--- config.mk ---
export PLATFORM = ihp-sg13g2
export DESIGN_NAME = sd_dac
export DESIGN_NICKNAME = d
export VERILOG_FILES = /design/src/rtl/sd_dac_pkg.sv /design/src/rtl/sd_dac_mod.sv /design/src/rtl/sd_dac.sv
export SDC_FILE = /design/constraint.sdc
export NUM_CORES = 1
export LEC_CHECK = 0
export ABC_AREA = 1
export BUFFER_PORTS_ARGS = -buffer_cell sg13g2_buf_2
export CAP_MARGIN = 0
export CORE_MARGIN = 20
export CORE_UTILIZATION = 35
export DETAILED_ROUTE_END_ITERATION = 16
export SLEW_MARGIN = 25
export SYNTH_ARGS = -nofsm -noshare
export SYNTH_HDL_FRONTEND = slang
export SYNTH_SLANG_ARGS = --single-unit
export TNS_END_PERCENT = 100
--- constraint.sdc ---
create_clock -name clk -period 1.2 [get_ports clk]
set_clock_uncertainty 0.1 [all_clocks]
set_input_delay 0.12 -clock clk [delete_from_list [all_inputs] [get_ports clk]]
set_output_delay 0.12 -clock clk [all_outputs]
set_load 0.05 [all_outputs]
--- src/rtl/sd_dac_pkg.sv ---
// rtl/sd_dac_pkg.sv - shared types, sizing and density helper for the sigma-delta DAC
package sd_dac_pkg;

   typedef enum logic [1:0] {
      ST_IDLE  = 2'd0,
      ST_PRIME = 2'd1,
      ST_RUN   = 2'd2
   } state_t;

   localparam int DEF_OSR = 64;
   localparam int CNT_W   = $clog2(DEF_OSR);

   function automatic int cnt_w(input int osr);
      return (osr <= 2) ? 1 : $clog2(osr);
   endfunction

   // Ones emitted after n cycles of constant word c, starting from accumulator acc0.
   function automatic int unsigned exp_ones(input int unsigned acc0, input int unsigned c,
                                            input int unsigned n, input int unsigned width);
      return (acc0 + c * n) >> width;
   endfunction

endpackage

--- src/rtl/sd_dac_mod.sv ---
// rtl/sd_dac_mod.sv - first-order error accumulator and registered bitstream output
module sd_dac_mod
   import sd_dac_pkg::*;
#(
   parameter int WIDTH = 8
) (
   input  logic             clk,
   input  logic             rst_n,
   input  logic             clr,
   input  logic             en,
   input  logic [WIDTH-1:0] cur,
   output logic             bit_out
);

   logic [WIDTH-1:0] acc;
   logic [WIDTH:0]   sum;

   assign sum = {1'b0, acc} + {1'b0, cur};

   // The carry out is the output bit; the remainder is kept so error carries across periods.
   always_ff @(posedge clk or negedge rst_n) begin
      if (!rst_n) begin
         acc     <= '0;
         bit_out <= 1'b0;
      end else if (clr) begin
         acc     <= '0;
         bit_out <= 1'b0;
      end else if (en) begin
         acc     <= sum[WIDTH-1:0];
         bit_out <= sum[WIDTH];
      end
   end

endmodule

--- src/rtl/sd_dac.sv ---
// rtl/sd_dac.sv - sigma-delta DAC top: handshake, look-ahead buffer, period counter, FSM
module sd_dac
   import sd_dac_pkg::*;
#(
   parameter int WIDTH = 8,
   parameter int OSR   = DEF_OSR
) (
   input  logic             clk,
   input  logic             rst_n,
   input  logic             enable,
   input  logic [WIDTH-1:0] din,
   input  logic             din_valid,
   output logic             din_ready,
   output logic             bit_out,
   output logic             sample_tick,
   output logic             underrun,
   output logic             busy
);

   localparam int CW = cnt_w(OSR);

   state_t           state, state_nx;
   logic [WIDTH-1:0] cur, pend;
   logic             pend_full;
   logic [CW-1:0]    cnt;
   logic             accept;

   assign sample_tick = (state == ST_RUN) && (cnt == CW'(OSR - 1));
   assign din_ready   = enable && (state != ST_IDLE) && (!pend_full || sample_tick);
   assign accept      = din_valid && din_ready;
   assign underrun    = sample_tick && !pend_full && !accept;
   assign busy        = (state == ST_RUN);

   always_ff @(posedge clk or negedge rst_n) begin
      if (!rst_n) state <= ST_IDLE;
      else        state <= state_nx;
   end

   always_comb begin
      state_nx = state;
      if (!enable) begin
         state_nx = ST_IDLE;
      end else begin
         case (state)
            ST_IDLE:  state_nx = ST_PRIME;
            ST_PRIME: if (accept) state_nx = ST_RUN;
            ST_RUN:   state_nx = ST_RUN;
            default:  state_nx = ST_IDLE;
         endcase
      end
   end

   always_ff @(posedge clk or negedge rst_n) begin
      if (!rst_n) begin
         cur       <= '0;
         pend      <= '0;
         pend_full <= 1'b0;
         cnt       <= '0;
      end else if (!enable) begin
         cur       <= '0;
         pend      <= '0;
         pend_full <= 1'b0;
         cnt       <= '0;
      end else begin
         case (state)
            ST_PRIME: begin
               if (accept) begin
                  cur <= din;
                  cnt <= '0;
               end
            end
            ST_RUN: begin
               cnt <= sample_tick ? '0 : cnt + CW'(1);
               // Period end: promote the buffered word, or take a same-cycle word straight in.
               if (sample_tick) begin
                  if (pend_full) begin
                     cur <= pend;
                     if (accept) pend <= din;
                     else        pend_full <= 1'b0;
                  end else if (accept) begin
                     cur <= din;
                  end
               end else if (accept) begin
                  pend      <= din;
                  pend_full <= 1'b1;
               end
            end
            default: ;
         endcase
      end
   end

   sd_dac_mod #(.WIDTH(WIDTH)) u_mod (
      .clk     (clk),
      .rst_n   (rst_n),
      .clr     (!enable || (state != ST_RUN)),
      .en      (state == ST_RUN),
      .cur     (cur),
      .bit_out (bit_out)
   );

endmodule

--- ihp-sg13g2_excerpts/config.mk ---
# Some lines of ihp-sg13g2/config.mk
# A value set with ?= is a default, which the design's own settings replace.
export DONT_USE_CELLS += \
sg13g2_lgcp_1 \
sg13g2_sighold \
sg13g2_slgcp_1 \
sg13g2_dfrbp_2
export MIN_ROUTING_LAYER    ?= Metal2
export MAX_ROUTING_LAYER    ?= Metal5
--- ihp-sg13g2_excerpts/tech.lef ---
# Some lines of ihp-sg13g2/lef/sg13g2_tech.lef
LAYER Metal2
  TYPE ROUTING ;
  DIRECTION VERTICAL ;
  PITCH 0.48 ;
  WIDTH 0.20 ;
END Metal2
LAYER Metal3
  TYPE ROUTING ;
  DIRECTION HORIZONTAL ;
  PITCH 0.42 ;
  WIDTH 0.20 ;
END Metal3
LAYER Metal4
  TYPE ROUTING ;
  DIRECTION VERTICAL ;
  PITCH 0.48 ;
  WIDTH 0.20 ;
END Metal4
LAYER Metal5
  TYPE ROUTING ;
  DIRECTION HORIZONTAL ;
  PITCH 0.42 ;
  WIDTH 0.20 ;
END Metal5
# Some lines of ihp-sg13g2/lef/sg13g2_stdcell.lef
SITE CoreSite
  CLASS CORE ;
  SIZE 0.48 BY 3.78 ;
END CoreSite
--- ihp-sg13g2_excerpts/setRC.tcl ---
# Some lines of ihp-sg13g2/setRC.tcl
# kohm/um and pF/um, for estimates until the routed wires are extracted.
set_layer_rc -layer Metal2 -resistance 2.53519E-03 -capacitance 1.69121E-04
set_layer_rc -layer Metal3 -resistance 1.54329E-03 -capacitance 1.82832E-04
set_layer_rc -layer Metal4 -resistance 6.31424E-04 -capacitance 1.66454E-04
set_layer_rc -layer Metal5 -resistance 6.84051E-04 -capacitance 8.57431E-05
set_wire_rc -signal -resistance 2.07259E-03 -capacitance 1.73072E-04
set_wire_rc -clock -resistance 2.48603E-03 -capacitance 1.44812E-04
--- ihp-sg13g2_excerpts/cells.lib ---
/* Parts of the Liberty data used for synthesis and timing (excerpt, values as in the source). It
   holds, for a selection of cell families, the type with the most instances after synthesis of the
   first run. Some cells of the worst setup path after layout of the first run are included. Some of
   that path's arcs have their delay table, in full. Further tables are examples, with their first
   few index points only. Other cells, attributes and tables are omitted. */
/* ihp-sg13g2/lib/sg13g2_stdcell_typ_1p20V_25C.lib */
library (sg13g2_stdcell_typ_1p20V_25C) {
  delay_model : table_lookup;
  capacitive_load_unit (1,pf);
  leakage_power_unit : "1pW";
  time_unit : "1ns";
  voltage_unit : "1V";
  input_threshold_pct_fall : 50;
  input_threshold_pct_rise : 50;
  nom_temperature : 25;
  nom_voltage : 1.2;
  output_threshold_pct_fall : 50;
  output_threshold_pct_rise : 50;
  slew_lower_threshold_pct_fall : 20;
  slew_lower_threshold_pct_rise : 20;
  slew_upper_threshold_pct_fall : 80;
  slew_upper_threshold_pct_rise : 80;
  operating_conditions (sg13g2_stdcell_typ_1p20V_25C) {
    process : 1;
    temperature : 25;
    voltage : 1.2;
  }
  lu_table_template (TIMING_DELAY_7x7ds1) {
    variable_1 : input_net_transition;
    variable_2 : total_output_net_capacitance;
  }
  power_lut_template (passive_POWER_7x1ds1) {
    variable_1 : input_transition_time;
  }
  cell (sg13g2_buf_1) {
    area : 7.2576;
    pin (X) {
      direction : "output";
      function : "A";
      max_capacitance : 0.3;
      timing () {
        related_pin : "A";
        timing_sense : positive_unate;
        timing_type : combinational;
        cell_fall (TIMING_DELAY_7x7ds1) {
          index_1 ("0.0186, 0.0966, 0.174, 0.3294, 0.6408, 1.263, 2.5074");
          index_2 ("0.001, 0.0234, 0.039, 0.0648, 0.108, 0.18, 0.3");
          values ( \
            "0.0526983, 0.107891, 0.142774, 0.200168, 0.296146, 0.455843, 0.722237", \
            "0.0854813, 0.142136, 0.177085, 0.234525, 0.330515, 0.491617, 0.756459", \
            "0.105421, 0.163464, 0.198522, 0.256115, 0.352066, 0.511884, 0.778005", \
            "0.132725, 0.194589, 0.229552, 0.287209, 0.383192, 0.54323, 0.809102", \
            "0.16867, 0.237272, 0.27227, 0.32979, 0.425438, 0.585066, 0.851331", \
            "0.212305, 0.292907, 0.329177, 0.387075, 0.482603, 0.641712, 0.908017", \
            "0.262584, 0.362418, 0.402889, 0.463657, 0.559591, 0.719389, 0.985341" \
          );
        }
      }
    }
    pin (A) {
      direction : "input";
      capacitance : 0.00226339;
    }
  }
  cell (sg13g2_dfrbpq_1) {
    area : 48.9888;
    cell_leakage_power : 510.516;
    pin (Q) {
      direction : "output";
      function : "IQ";
      max_capacitance : 0.3;
    }
    pin (CLK) {
      direction : "input";
      capacitance : 0.00276968;
      internal_power () {
        rise_power (passive_POWER_7x1ds1) {
          index_1 ("0.0186, 0.0966, 0.174");
          values ( \
            "0.0110468, 0.0106605, 0.0106869" \
          );
        }
      }
    }
    pin (D) {
      direction : "input";
      capacitance : 0.00141962;
    }
    pin (RESET_B) {
      direction : "input";
      capacitance : 0.00508666;
    }
    ff (IQ,IQN) {
      clear : "RESET_B'";
      clocked_on : "CLK";
      next_state : "D";
    }
  }
  cell (sg13g2_nand2_1) {
    area : 7.2576;
    cell_leakage_power : 81.2456;
    pin (Y) {
      direction : "output";
      function : "!(A*B)";
      max_capacitance : 0.3;
    }
    pin (A) {
      direction : "input";
      capacitance : 0.00288593;
    }
    pin (B) {
      direction : "input";
      capacitance : 0.00297812;
    }
  }
  cell (sg13g2_nand2_2) {
    area : 10.8864;
    pin (Y) {
      direction : "output";
      function : "!(A*B)";
      max_capacitance : 0.6;
      timing () {
        related_pin : "B";
        timing_sense : negative_unate;
        timing_type : combinational;
        cell_fall (TIMING_DELAY_7x7ds1) {
          index_1 ("0.0186, 0.0966, 0.174, 0.3294, 0.6408, 1.263, 2.5074");
          index_2 ("0.001, 0.0468, 0.078, 0.1296, 0.216, 0.36, 0.6");
          values ( \
            "0.0335398, 0.133185, 0.199677, 0.309473, 0.493418, 0.799786, 1.31017", \
            "0.0573555, 0.170153, 0.237361, 0.347459, 0.53152, 0.838136, 1.34871", \
            "0.0707263, 0.201703, 0.271956, 0.383336, 0.567648, 0.874229, 1.38559", \
            "0.0874377, 0.253501, 0.332187, 0.450887, 0.638709, 0.946017, 1.45676", \
            "0.109149, 0.33448, 0.431088, 0.567201, 0.771483, 1.08904, 1.60204", \
            "0.141235, 0.454795, 0.580609, 0.752435, 0.993675, 1.34648, 1.8855", \
            "0.190172, 0.620193, 0.797667, 1.02807, 1.33693, 1.76615, 2.37824" \
          );
        }
      }
    }
    pin (A) {
      direction : "input";
      capacitance : 0.00559162;
    }
    pin (B) {
      direction : "input";
      capacitance : 0.00571313;
    }
  }
  cell (sg13g2_nor2_1) {
    area : 7.2576;
    pin (Y) {
      direction : "output";
      function : "!(A+B)";
      max_capacitance : 0.3;
      timing () {
        related_pin : "B";
        timing_sense : negative_unate;
        timing_type : combinational;
        cell_fall (TIMING_DELAY_7x7ds1) {
          index_1 ("0.0186, 0.0966, 0.174, 0.3294, 0.6408, 1.263, 2.5074");
          index_2 ("0.001, 0.0234, 0.039, 0.0648, 0.108, 0.18, 0.3");
          values ( \
            "0.0219387, 0.0737406, 0.108211, 0.165142, 0.260506, 0.419373, 0.68405", \
            "0.0431965, 0.119781, 0.157191, 0.215366, 0.310773, 0.469518, 0.734276", \
            "0.0545436, 0.154157, 0.198188, 0.261703, 0.359724, 0.518755, 0.783124", \
            "0.0688692, 0.205559, 0.262306, 0.339533, 0.449556, 0.615191, 0.880689", \
            "0.0873237, 0.280785, 0.358076, 0.459941, 0.597672, 0.790102, 1.0737", \
            "0.10902, 0.384406, 0.495475, 0.63532, 0.822689, 1.06863, 1.40788", \
            "0.131103, 0.515321, 0.67762, 0.882984, 1.14255, 1.48329, 1.92656" \
          );
        }
      }
    }
    pin (A) {
      direction : "input";
      capacitance : 0.00304068;
    }
    pin (B) {
      direction : "input";
      capacitance : 0.00291906;
    }
  }
  cell (sg13g2_o21ai_1) {
    area : 9.072;
    cell_leakage_power : 126.64;
    pin (Y) {
      direction : "output";
      function : "!((A1+A2)*B1)";
      max_capacitance : 0.3;
    }
    pin (A1) {
      direction : "input";
      capacitance : 0.00337155;
    }
    pin (A2) {
      direction : "input";
      capacitance : 0.0033406;
    }
    pin (B1) {
      direction : "input";
      capacitance : 0.00320963;
    }
  }
}
== Use of the excerpt's cells after synthesis of the first run ==
{| class="wikitable"
|+ Instances and area
! cell type !! number !! area of all instances (sq um)
|-
| nand2_1 || 35 || 254.0
|-
| dfrbpq_1 || 34 || 1,665.6
|-
| o21ai_1 || 32 || 290.3
|-
| nor2_1 || 16 || 116.1
|-
| nand2_2 || 5 || 54.4
|-
| buf_1 || 1 || 7.3
|-
| types not in the excerpt (17) || 81 || 747.5
|-
| all cells || 204 || 3,135.3
|}

== Slew, load and delay along the final worst setup path of the first run ==
Extracted parasitics: loads include the wires, and delays are computed at the effective capacitance, not at the whole load.

* Kind: register to register
* Clock arrival at the launching flip-flop: 0.2181 ns

{| class="wikitable"
|+ Arcs
! cell type !! arc !! transitions !! input wire delay (ns) !! slew at the input (ns) !! fanout !! output load (pF) !! arc delay (ns)
|-
| dfrbpq_2 || CLK->Q || rise->rise || 0.0000 || 0.0420 || 2 || 0.0124 || 0.1965
|-
| nand2_2 || B->Y || rise->fall || 0.0002 || 0.0389 || 2 || 0.0158 || 0.0730
|-
| nor2_2 || A->Y || fall->rise || 0.0002 || 0.0601 || 2 || 0.0121 || 0.0867
|-
| nand2_2 || A->Y || rise->fall || 0.0001 || 0.0679 || 2 || 0.0096 || 0.0622
|-
| nor2_2 || B->Y || fall->rise || 0.0001 || 0.0473 || 2 || 0.0066 || 0.0570
|-
| nand3_1 || A->Y || rise->fall || 0.0001 || 0.0487 || 2 || 0.0111 || 0.1171
|-
| buf_2 || A->X || fall->fall || 0.0001 || 0.1140 || 2 || 0.0093 || 0.1141
|-
| buf_1 || A->X || fall->fall || 0.0001 || 0.0300 || 1 || 0.0062 || 0.0703
|-
| inv_2 || A->Y || fall->rise || 0.0000 || 0.0288 || 2 || 0.0116 || 0.0360
|-
| nor2_2 || B->Y || rise->fall || 0.0001 || 0.0315 || 2 || 0.0072 || 0.0316
|-
| o21ai_1 || B1->Y || fall->rise || 0.0000 || 0.0433 || 2 || 0.0185 || 0.0992
|-
| inv_4 || A->Y || rise->fall || 0.0003 || 0.2117 || 1 || 0.0059 || 0.0488
|-
| a21oi_2 || B1->Y || fall->rise || 0.0000 || 0.0373 || 2 || 0.0152 || 0.0895
|-
| buf_8 || A->X || rise->rise || 0.0001 || 0.0873 || 7 || 0.0444 || 0.1061
|-
| nor2_1 || B->Y || rise->fall || 0.0004 || 0.0368 || 1 || 0.0044 || 0.0356
|-
| a21oi_1 || B1->Y || fall->rise || 0.0000 || 0.0292 || 1 || 0.0020 || 0.0540
|}

* Arrival: 1.4977 ns
* Required time: 1.1928 ns
* Setup slack: -0.3049 ns

==> out/results.txt, run 1 <==
Status = finished, violations left
Failing checks = setup timing
Worst Setup End Kind = register
Vias in the first global route = 1717
Core Area = 8530 um2
Area grow syn2layout = 41.7%
Number of H-tree levels = 3
VDD IR max = 5.07 mV
DR WL/cell = 18.6 um
Sw Share = 17.0%
Critical Path Start Type = register
Root buf cell = buf_4
Clock Tree Buf Depth = 2
First-pass GRT wire length = 9730 um
Internal = 1.95 mW
Vias post-DR = 1688
Slew @ Worst Pin = 243 ps
Die width = 135 um
Top cell type's share of synthesized area = 53.1%
Antenna Violating Nets Remaining = 0
Kind of critical path = register to register
Diode count = 0
Syn Inst Count = 204
Starting Density = 36.7%
Max-cap violation count = 0
Gr usage total = 4.90%
Seq pwr share = 67.4%
Synth area leader = dfrbpq_1
CTS tree = done
Gate power share = 7.7%
Largest net degree at the start of global routing = 9
GPL Wtd Cong = 0.482
Crit path max fanout = 7
Final worst slack = -305 ps
Final Hold Vio Count = 0
Top Ports = 17
R2R Path Start = cnt[1]$_DFFE_PN0P_
Drt pass-1 iters = 4
TritonCTS Buffers = 9
# Taps = 0
Slew HR = 90.3%
Crit path DAT = 1500 ps
Buffers added on ports = 16
Hpwl dp = 3970 um
Post-Synthesis Cell Area = 3140 um2
Share of layout cells above drive strength 1 = 30.3%
Remaining DRCs = 0
Worst-Skew Late Latency = 220 ps
Final instance area = 4440 um2
Final Power = 2.35 mW
Power Dens Cells = 530 nW/um2
Mapped Nets = 216
Worst hold-check path type = primary input to async pin
Core Rows = 24
Critical Path RT = 1190 ps
Final setup fails = 28
Clk slew on worst S/H paths = 40 ps
Die ar. = 18100 um2
Fin nets = 334
Worst r2r dst = cur[2]$_DFFE_PN0P_
Fin crit share = 125%
Seq/Total Area, Yosys = 53.1%
Initial DRC Count = 57
Min Tclk post-route = 1500 ps
Clk sinks = 34
Leakage = 284 nW
Area after DPL = 3570 um2
Synth unique cells = 23
Pins Over Slew Limit = 0
Antenna violations before repair = 0
Ys Warns = 1
Remaining global-route overflow = 0
Routed wire length = 6100 um
Avg Cell Area, Syn = 15.4 um2
Leading post-synthesis cells by cell area = dfrbpq_1, o21ai_1, nand2_1
Die Y = 135 um
Vias per inst = 5.16
Clock Power Share = 24.9%
Synthesized flop and latch total = 34
R2r setup slk = -300 ps
FILL cells = 481
RSZ-0062 raised after global routing = yes
NetSw = 0.399 mW
Worst R2R Path Depth = 15
Max-fanout violation count = 0
Fmax = 0.665 GHz
through the flow:
stage                     TNS (ps)  utilization (%)  setup WS (ps)  hold WS, ps  std cells
after global routing        -10500             52.0           -429         15.3        327
after CTS                    -5040             50.4           -255         22.8        326
after global placement       -2410             41.8           -152          194        260
after floorplan             -10010                -           -421          106        204
final                        -7000             52.0           -305         36.8        327
after detailed placement     -3240             41.8           -167          195        260
flip-flops by register name, indices dropped and copies added, names as in the netlist:
| register | count |
|---|---|
| cur | 8 |
| pend | 8 |
| u_mod.acc | 8 |
| cnt | 6 |
| state | 2 |
| pend_full | 1 |
| u_mod.bit_out | 1 |
cell type report:
class	instances	area (um2)	area share (%)
repair buffers	109	1030	23.1
clock inverters	6	32.7	0.735
multi-input cells	142	1400	31.6
flip-flops and latches	34	1680	37.7
inverters	26	167	3.76
clock buffers	10	138	3.10
kinds of logic (layout without fill, tap and decap cells):
logic type | after synthesis | in the layout | synth area share [%]
AND/OR/NAND/NOR | 81 | 81 | 21.9
AO/OA/AOI/OAI | 56 | 56 | 16.7
flip-flops | 34 | 34 | 53.1
buffers and inverters | 28 | 151 | 5.96
XOR/XNOR | 5 | 5 | 2.31
how the worst max path moves through the flow:
stage,to,slack [ps],from,depth (start not counted)
2_1_floorplan,cur[0]$_DFFE_PN0P_,-420,state[1]$_DFFE_PN0P_,9
4_1_cts,cur[5]$_DFFE_PN0P_,-260,cnt[0]$_DFFE_PN0P_,14
6_report,cur[2]$_DFFE_PN0P_,-300,cnt[1]$_DFFE_PN0P_,15
5_1_grt,cnt[5]$_DFFE_PN0P_,-430,cnt[0]$_DFFE_PN0P_,13
3_5_place_dp,cur[5]$_DFFE_PN0P_,-170,cnt[0]$_DFFE_PN0P_,13
3_3_place_gp,cur[4]$_DFFE_PN0P_,-150,cnt[0]$_DFFE_PN0P_,13
metal layers:
metal / vias up / global-route usage (%) / wire length (um)
Metal1: 932 / - / -
Metal2: 723 / 12.2 / 3310
Metal3: 33 / 7.78 / 2620
Metal4: 0 / 0.185 / 157
Metal5: - / 0 / 0
Yosys cell counts (all sizes together):
library cell / count
buf: 2
nor3: 4
nor2b: 6
o21ai: 32
and2: 2
nand3: 3
a21o: 1
dfrbpq: 34
nor2: 23
nand2: 40
inv: 26
or2: 1
nand3b: 1
xor2: 5
a21oi: 23
nand2b: 1
placed cells by master, fill, tap and decap left out, drive strengths merged:
master       instances
a21oi               23
nand2               40
nand2b               1
dlygate4sd3          9
nand3                3
buf                110
nor3                 4
a21o                 1
and2                 2
inv                 32
nand3b               1
nor2b                6
xor2                 5
or2                  1
nor2                23
o21ai               32
dfrbpq              34
power groups by stage:
stage | logic [mW] | clock network, mW | registers, mW
finish | 0.181 | 0.586 | 1.58
CTS | 0.164 | 0.599 | 1.58
detailed placement | 0.134 | 0 | 1.60
global route | 0.199 | 0.661 | 1.58
floorplan | 0.0737 | 0 | 1.60
global placement | 0.132 | 0 | 1.60
timing repair:
action,CTS,global route
endpoints found under the setup margin,30,37
hold endpoints to repair,9,0
pin swaps,11,10
hold buffers,9,0
setup buffers,51,11
resized for setup,27,30
critical path, cell delays in order (launching register included):
cell and delay [ps]:
dfrbpq_2 200, nand2_2 70, nor2_2 90, nand2_2 60, nor2_2 60, nand3_1 120, buf_2 110, buf_1 70
inv_2 40, nor2_2 30, o21ai_1 100, inv_4 50, a21oi_2 90, buf_8 110, nor2_1 40, a21oi_1 50
Note: power is estimated with default switching activity, not from simulation.
==> run 2: changes to the inputs <==
==> constraint.sdc (replaced) <==
create_clock -name clk -period 1.79 [get_ports clk]
set_clock_uncertainty 0.1 [all_clocks]
set_input_delay 0.179 -clock clk [delete_from_list [all_inputs] [get_ports clk]]
set_output_delay 0.179 -clock clk [all_outputs]
set_load 0.05 [all_outputs]
==> out/results.txt, run 2 (synthesis gave the netlist of run 1 again) <==
Buf+Inv Stages, Crit Path = 2
Fin nets = 250
# Taps = 0
Kind of critical path = register to output port
Diode count = 0
Die Y = 135 um
Final Power = 1.53 mW
GPL Wtd Cong = 0.488
Commonest non-fill, non-tap cell in the layout = nand2_1
DR WL/cell = 19.1 um
Worst-Skew Late Latency = 230 ps
Die ar. = 18100 um2
Starting Density = 36.7%
Vias post-DR = 1334
Remaining DRCs = 0
Top Ports = 17
Hold_ws = 23.5 ps
Hpwl dp = 3500 um
Crit path top cell by count = nand2_2
Post-CTS sizing = 0
Layout Utilization = 40.8%
Core Area = 8530 um2
TritonCTS Buffers = 9
Slew HR = 91.0%
Antenna Violating Nets Remaining = 0
Slew @ Worst Pin = 225 ps
Worst hold-check path type = primary input to register
Routed wire length = 4630 um
Clock Tree Buf Depth = 2
Critical Path Start Type = register
Final setup fails = 0
Vias in the first global route = 1385
Max-cap violation count = 0
Buffers added on ports = 16
Min Tclk post-route = 1640 ps
Clk sinks = 34
VDD IR max = 3.53 mV
Die width = 135 um
Fin crit share = 91.4%
Final Hold Vio Count = 0
Crit path DAT = 1360 ps
Remaining global-route overflow = 0
Crit-path slowest cell = dfrbpq_1
Fmax = 0.611 GHz
Core Rows = 24
Final instance area = 3480 um2
Status = completed
Crit path max fanout = 4
Vias per inst = 5.51
Commonest cells after routing, fill and taps aside = nand2_1, dfrbpq_1, o21ai_1
Worst path top cell family by delay = simple AND/OR/NAND/NOR gates
Leakage = 329 nW
Root buf cell = buf_4
Number of H-tree levels = 3
RSZ-0062 raised after global routing = no
First-pass GRT wire length = 7840 um
Setup Buffers After CTS = 0
Setup TNS = 0 ps
Largest net degree at the start of global routing = 9
Drt pass-1 iters = 4
Hold Buf Count CTS = 0
Antenna violations before repair = 0
Worst path max stage delay = 220 ps
Pins Over Slew Limit = 0
Critical Path RT = 1510 ps
Power Dens Cells = 438 nW/um2
Gr usage total = 4.09%
Max-fanout violation count = 0
CTS tree = done
Initial DRC Count = 39
Clk slew on worst S/H paths = 40 ps
Share of layout cells above drive strength 1 = 19.8%
Largest regs = cur x8, pend x8, u_mod.acc x8
Worst Setup End Kind = output port
Area after DPL = 3320 um2
Area grow syn2layout = 11.1%
Crit path cell chain = nand2_2 > nor2_2 > nand2_2 > nor2_2 > nand3_1 > a21oi_2 > nand2_2 > inv_2 > nor2b_1 > buf_2
[run 2: cell count changes in the layout (fill, tap and decap cells not counted), moves of 7 or more]
cell	change
nor2_1	+8
nand2_2	-18
dlygate4sd3_1	-9
buf_1	-65
buf_8	-7
nor2_2	-8
nand2_1	+18
[run 2: stage by stage]
step           std cells  setup slack [ps]
2_1_floorplan        204               167
3_3_place_gp         227               345
3_5_place_dp         227               292
4_1_cts              242               134
5_1_grt              242              12.5
6_report             242               154
[run 2: layer usage]
metal	GRT usage [%]	routed length, um
Metal2	10.1	2420
Metal3	6.67	2170
Metal4	0	43
Metal5	0	0
[run 2: cell type report]
class / instances / area, um2
timing repair buffer: 25 / 212
fill: 540 / 5050
clock inverter: 6 / 32.7
inverter: 26 / 156
sequential: 34 / 1670
multi-input combinational: 142 / 1290
clock buffer: 9 / 131
[run 2: worst min-delay path, stage by stage]
cell and delay (ps):
buf_2 60, nand2_1 40, o21ai_1 40
[run 2: where the power goes]
part	switching, mW	total (mW)	internal [mW]
Clock	0.193	0.387	0.194
Combinational	0.0505	0.0785	0.0279
Sequential	0.0109	1.06	1.05
[run 2: worst paths after layout]
path	slack [ps]	from	to	cells after the start
min in group asynchronous	80	rst_n	pend[4]$_DFFE_PN0P_	1
max reg2reg	270	cnt[0]$_DFFE_PN0P_	cur[6]$_DFFE_PN0P_	11
max in group asynchronous	1080	rst_n	cnt[3]$_DFFE_PN0P_	3
max	150	cnt[0]$_DFFE_PN0P_	underrun	10
min reg2reg	190	cnt[2]$_DFFE_PN0P_	cnt[2]$_DFFE_PN0P_	2
min	20	din[4]	pend[4]$_DFFE_PN0P_	3
==> run 3: changes to the inputs <==
--- a/config.mk
+++ b/config.mk
@@ -9,7 +9,7 @@
 export BUFFER_PORTS_ARGS = -buffer_cell sg13g2_buf_2
 export CAP_MARGIN = 0
 export CORE_MARGIN = 20
-export CORE_UTILIZATION = 35
+export CORE_UTILIZATION = 45
 export DETAILED_ROUTE_END_ITERATION = 16
 export SLEW_MARGIN = 25
 export SYNTH_ARGS = -nofsm -noshare
==> out/results.txt, run 3 (synthesis gave the netlist of run 1 again) <==
Final setup fails = 0
Largest net degree at the start of global routing = 9
Max-cap violation count = 0
Worst Setup End Kind = output port
Antenna violations before repair = 0
Largest regs = cur x8, pend x8, u_mod.acc x8
Pre-CTS setup slack = 293 ps
Worst-Skew Late Latency = 220 ps
TritonCTS Buffers = 9
Register area = 1670 um2
Hold Buf Count CTS = 0
Max-fanout violation count = 0
DP Cell Count = 226
Hpwl dp = 3460 um
Slew @ Worst Pin = 229 ps
Diode count = 0
Die Y = 123 um
Setup TNS = 0 ps
Fmax = 0.621 GHz
Status = completed
Critical Path RT = 1510 ps
Commonest cells after routing, fill and taps aside = nand2_1, dfrbpq_1, o21ai_1
Remaining DRCs = 0
Number of H-tree levels = 3
Crit path cell chain = nand2_2 > nor2_2 > nand2_2 > nor2_2 > nand3_1 > a21oi_2 > nand2_2 > inv_2 > nor2b_1 > buf_2
Routed wire length = 4580 um
FILL cells = 388
Clock Tree Buf Depth = 2
Multi-input logic area = 1290 um2
First-pass GRT wire length = 7680 um
Worst path max stage delay = 220 ps
R2r setup slk = 200 ps
Kind of critical path = register to output port
Fin nets = 254
Fin crit share = 89.9%
Crit path max fanout = 4
Power Dens Cells = 433 nW/um2
Critical Path Start Type = register
Area after DPL = 3310 um2
Final Hold Vio Count = 0
Finished Layout Cells = 246
Vias per inst = 5.34
Antenna Violating Nets Remaining = 0
RSZ-0062 raised after global routing = no
Core Rows = 21
Gr usage total = 4.56%
Final worst slack = 180 ps
Starting Density = 47.6%
Remaining global-route overflow = 0
Worst hold-check path type = primary input to register
Area grow syn2layout = 12.0%
Die ar. = 15200 um2
Crit-path slowest cell = dfrbpq_1
DR WL/cell = 18.6 um
Drt pass-1 iters = 4
Initial DRC Count = 22
Core Area = 6590 um2
Crit path DAT = 1330 ps
VDD IR max = 4.88 mV
GPL Wtd Cong = 0.490
Die width = 123 um
CTS tree = done
Pins Over Slew Limit = 0
Commonest non-fill, non-tap cell in the layout = nand2_1
Min Tclk post-route = 1610 ps
Vias in the first global route = 1361
Worst path top cell family by delay = simple AND/OR/NAND/NOR gates
Crit path top cell by count = nand2_2
Hold_ws = 30.1 ps
Vias post-DR = 1313
Buffers added on ports = 16
Clk slew on worst S/H paths = 40 ps
Top Ports = 17
Buf+Inv Stages, Crit Path = 2
Slew HR = 90.8%
Final instance area = 3510 um2
Clk sinks = 34
Root buf cell = buf_4
Final Power = 1.52 mW
Share of layout cells above drive strength 1 = 19.5%
Layout Utilization = 53.3%
# Taps = 0
Leakage = 204 nW
run 3: changes by cell type in the layout (fill, tap and decap cells not counted), sizes merged:
cell / previous run / this run
buf: 34 / 38
run 3: worst paths after layout:
path / startpoint / cells past startpoint / endpoint
setup / recovery: cnt[0]$_DFFE_PN0P_ / 10 / underrun
hold / removal: din[2] / 3 / pend[2]$_DFFE_PN0P_
setup reg to reg: cnt[0]$_DFFE_PN0P_ / 14 / cur[1]$_DFFE_PN0P_
hold reg to reg: cnt[2]$_DFFE_PN0P_ / 2 / cnt[2]$_DFFE_PN0P_
max in group asynchronous: rst_n / 3 / cnt[4]$_DFFE_PN0P_
min in group asynchronous: rst_n / 1 / pend[5]$_DFFE_PN0P_
run 3: routing by layer:
| metal | wire [um] | vias up | GRT usage [%] |
|---|---|---|---|
| Metal2 | 2490 | 536 | 11.4 |
| Metal3 | 2040 | 10 | 7.29 |
| Metal1 | - | 767 | - |
| Metal4 | 56 | 0 | 0 |
| Metal5 | 0 | - | 0 |
run 3: tightest hold or removal path: cells and delay by family:
kind	cells	cell delay [ps]
buf+inv	1	60
simple gates	1	40
compound gates	1	40
run 3: layout make-up:
class / instances / share of cell area (%)
multi-input cells: 142 / 36.6
flip-flops and latches: 34 / 47.4
clock inverters: 6 / 0.930
clock buffers: 9 / 3.72
inverters: 26 / 4.44
repair buffers: 29 / 6.87
run 3: timing repair:
item / in CTS / in global routing
setup buffers: 0 / 5
setup endpoints to repair: 0 / 1
resized for setup: 0 / 0
run 3: where the power goes:
| group | internal (mW) | switching (mW) |
|---|---|---|
| Combinational | 0.0285 | 0.0503 |
| Sequential | 1.05 | 0.0117 |
| Clock | 0.194 | 0.185 |
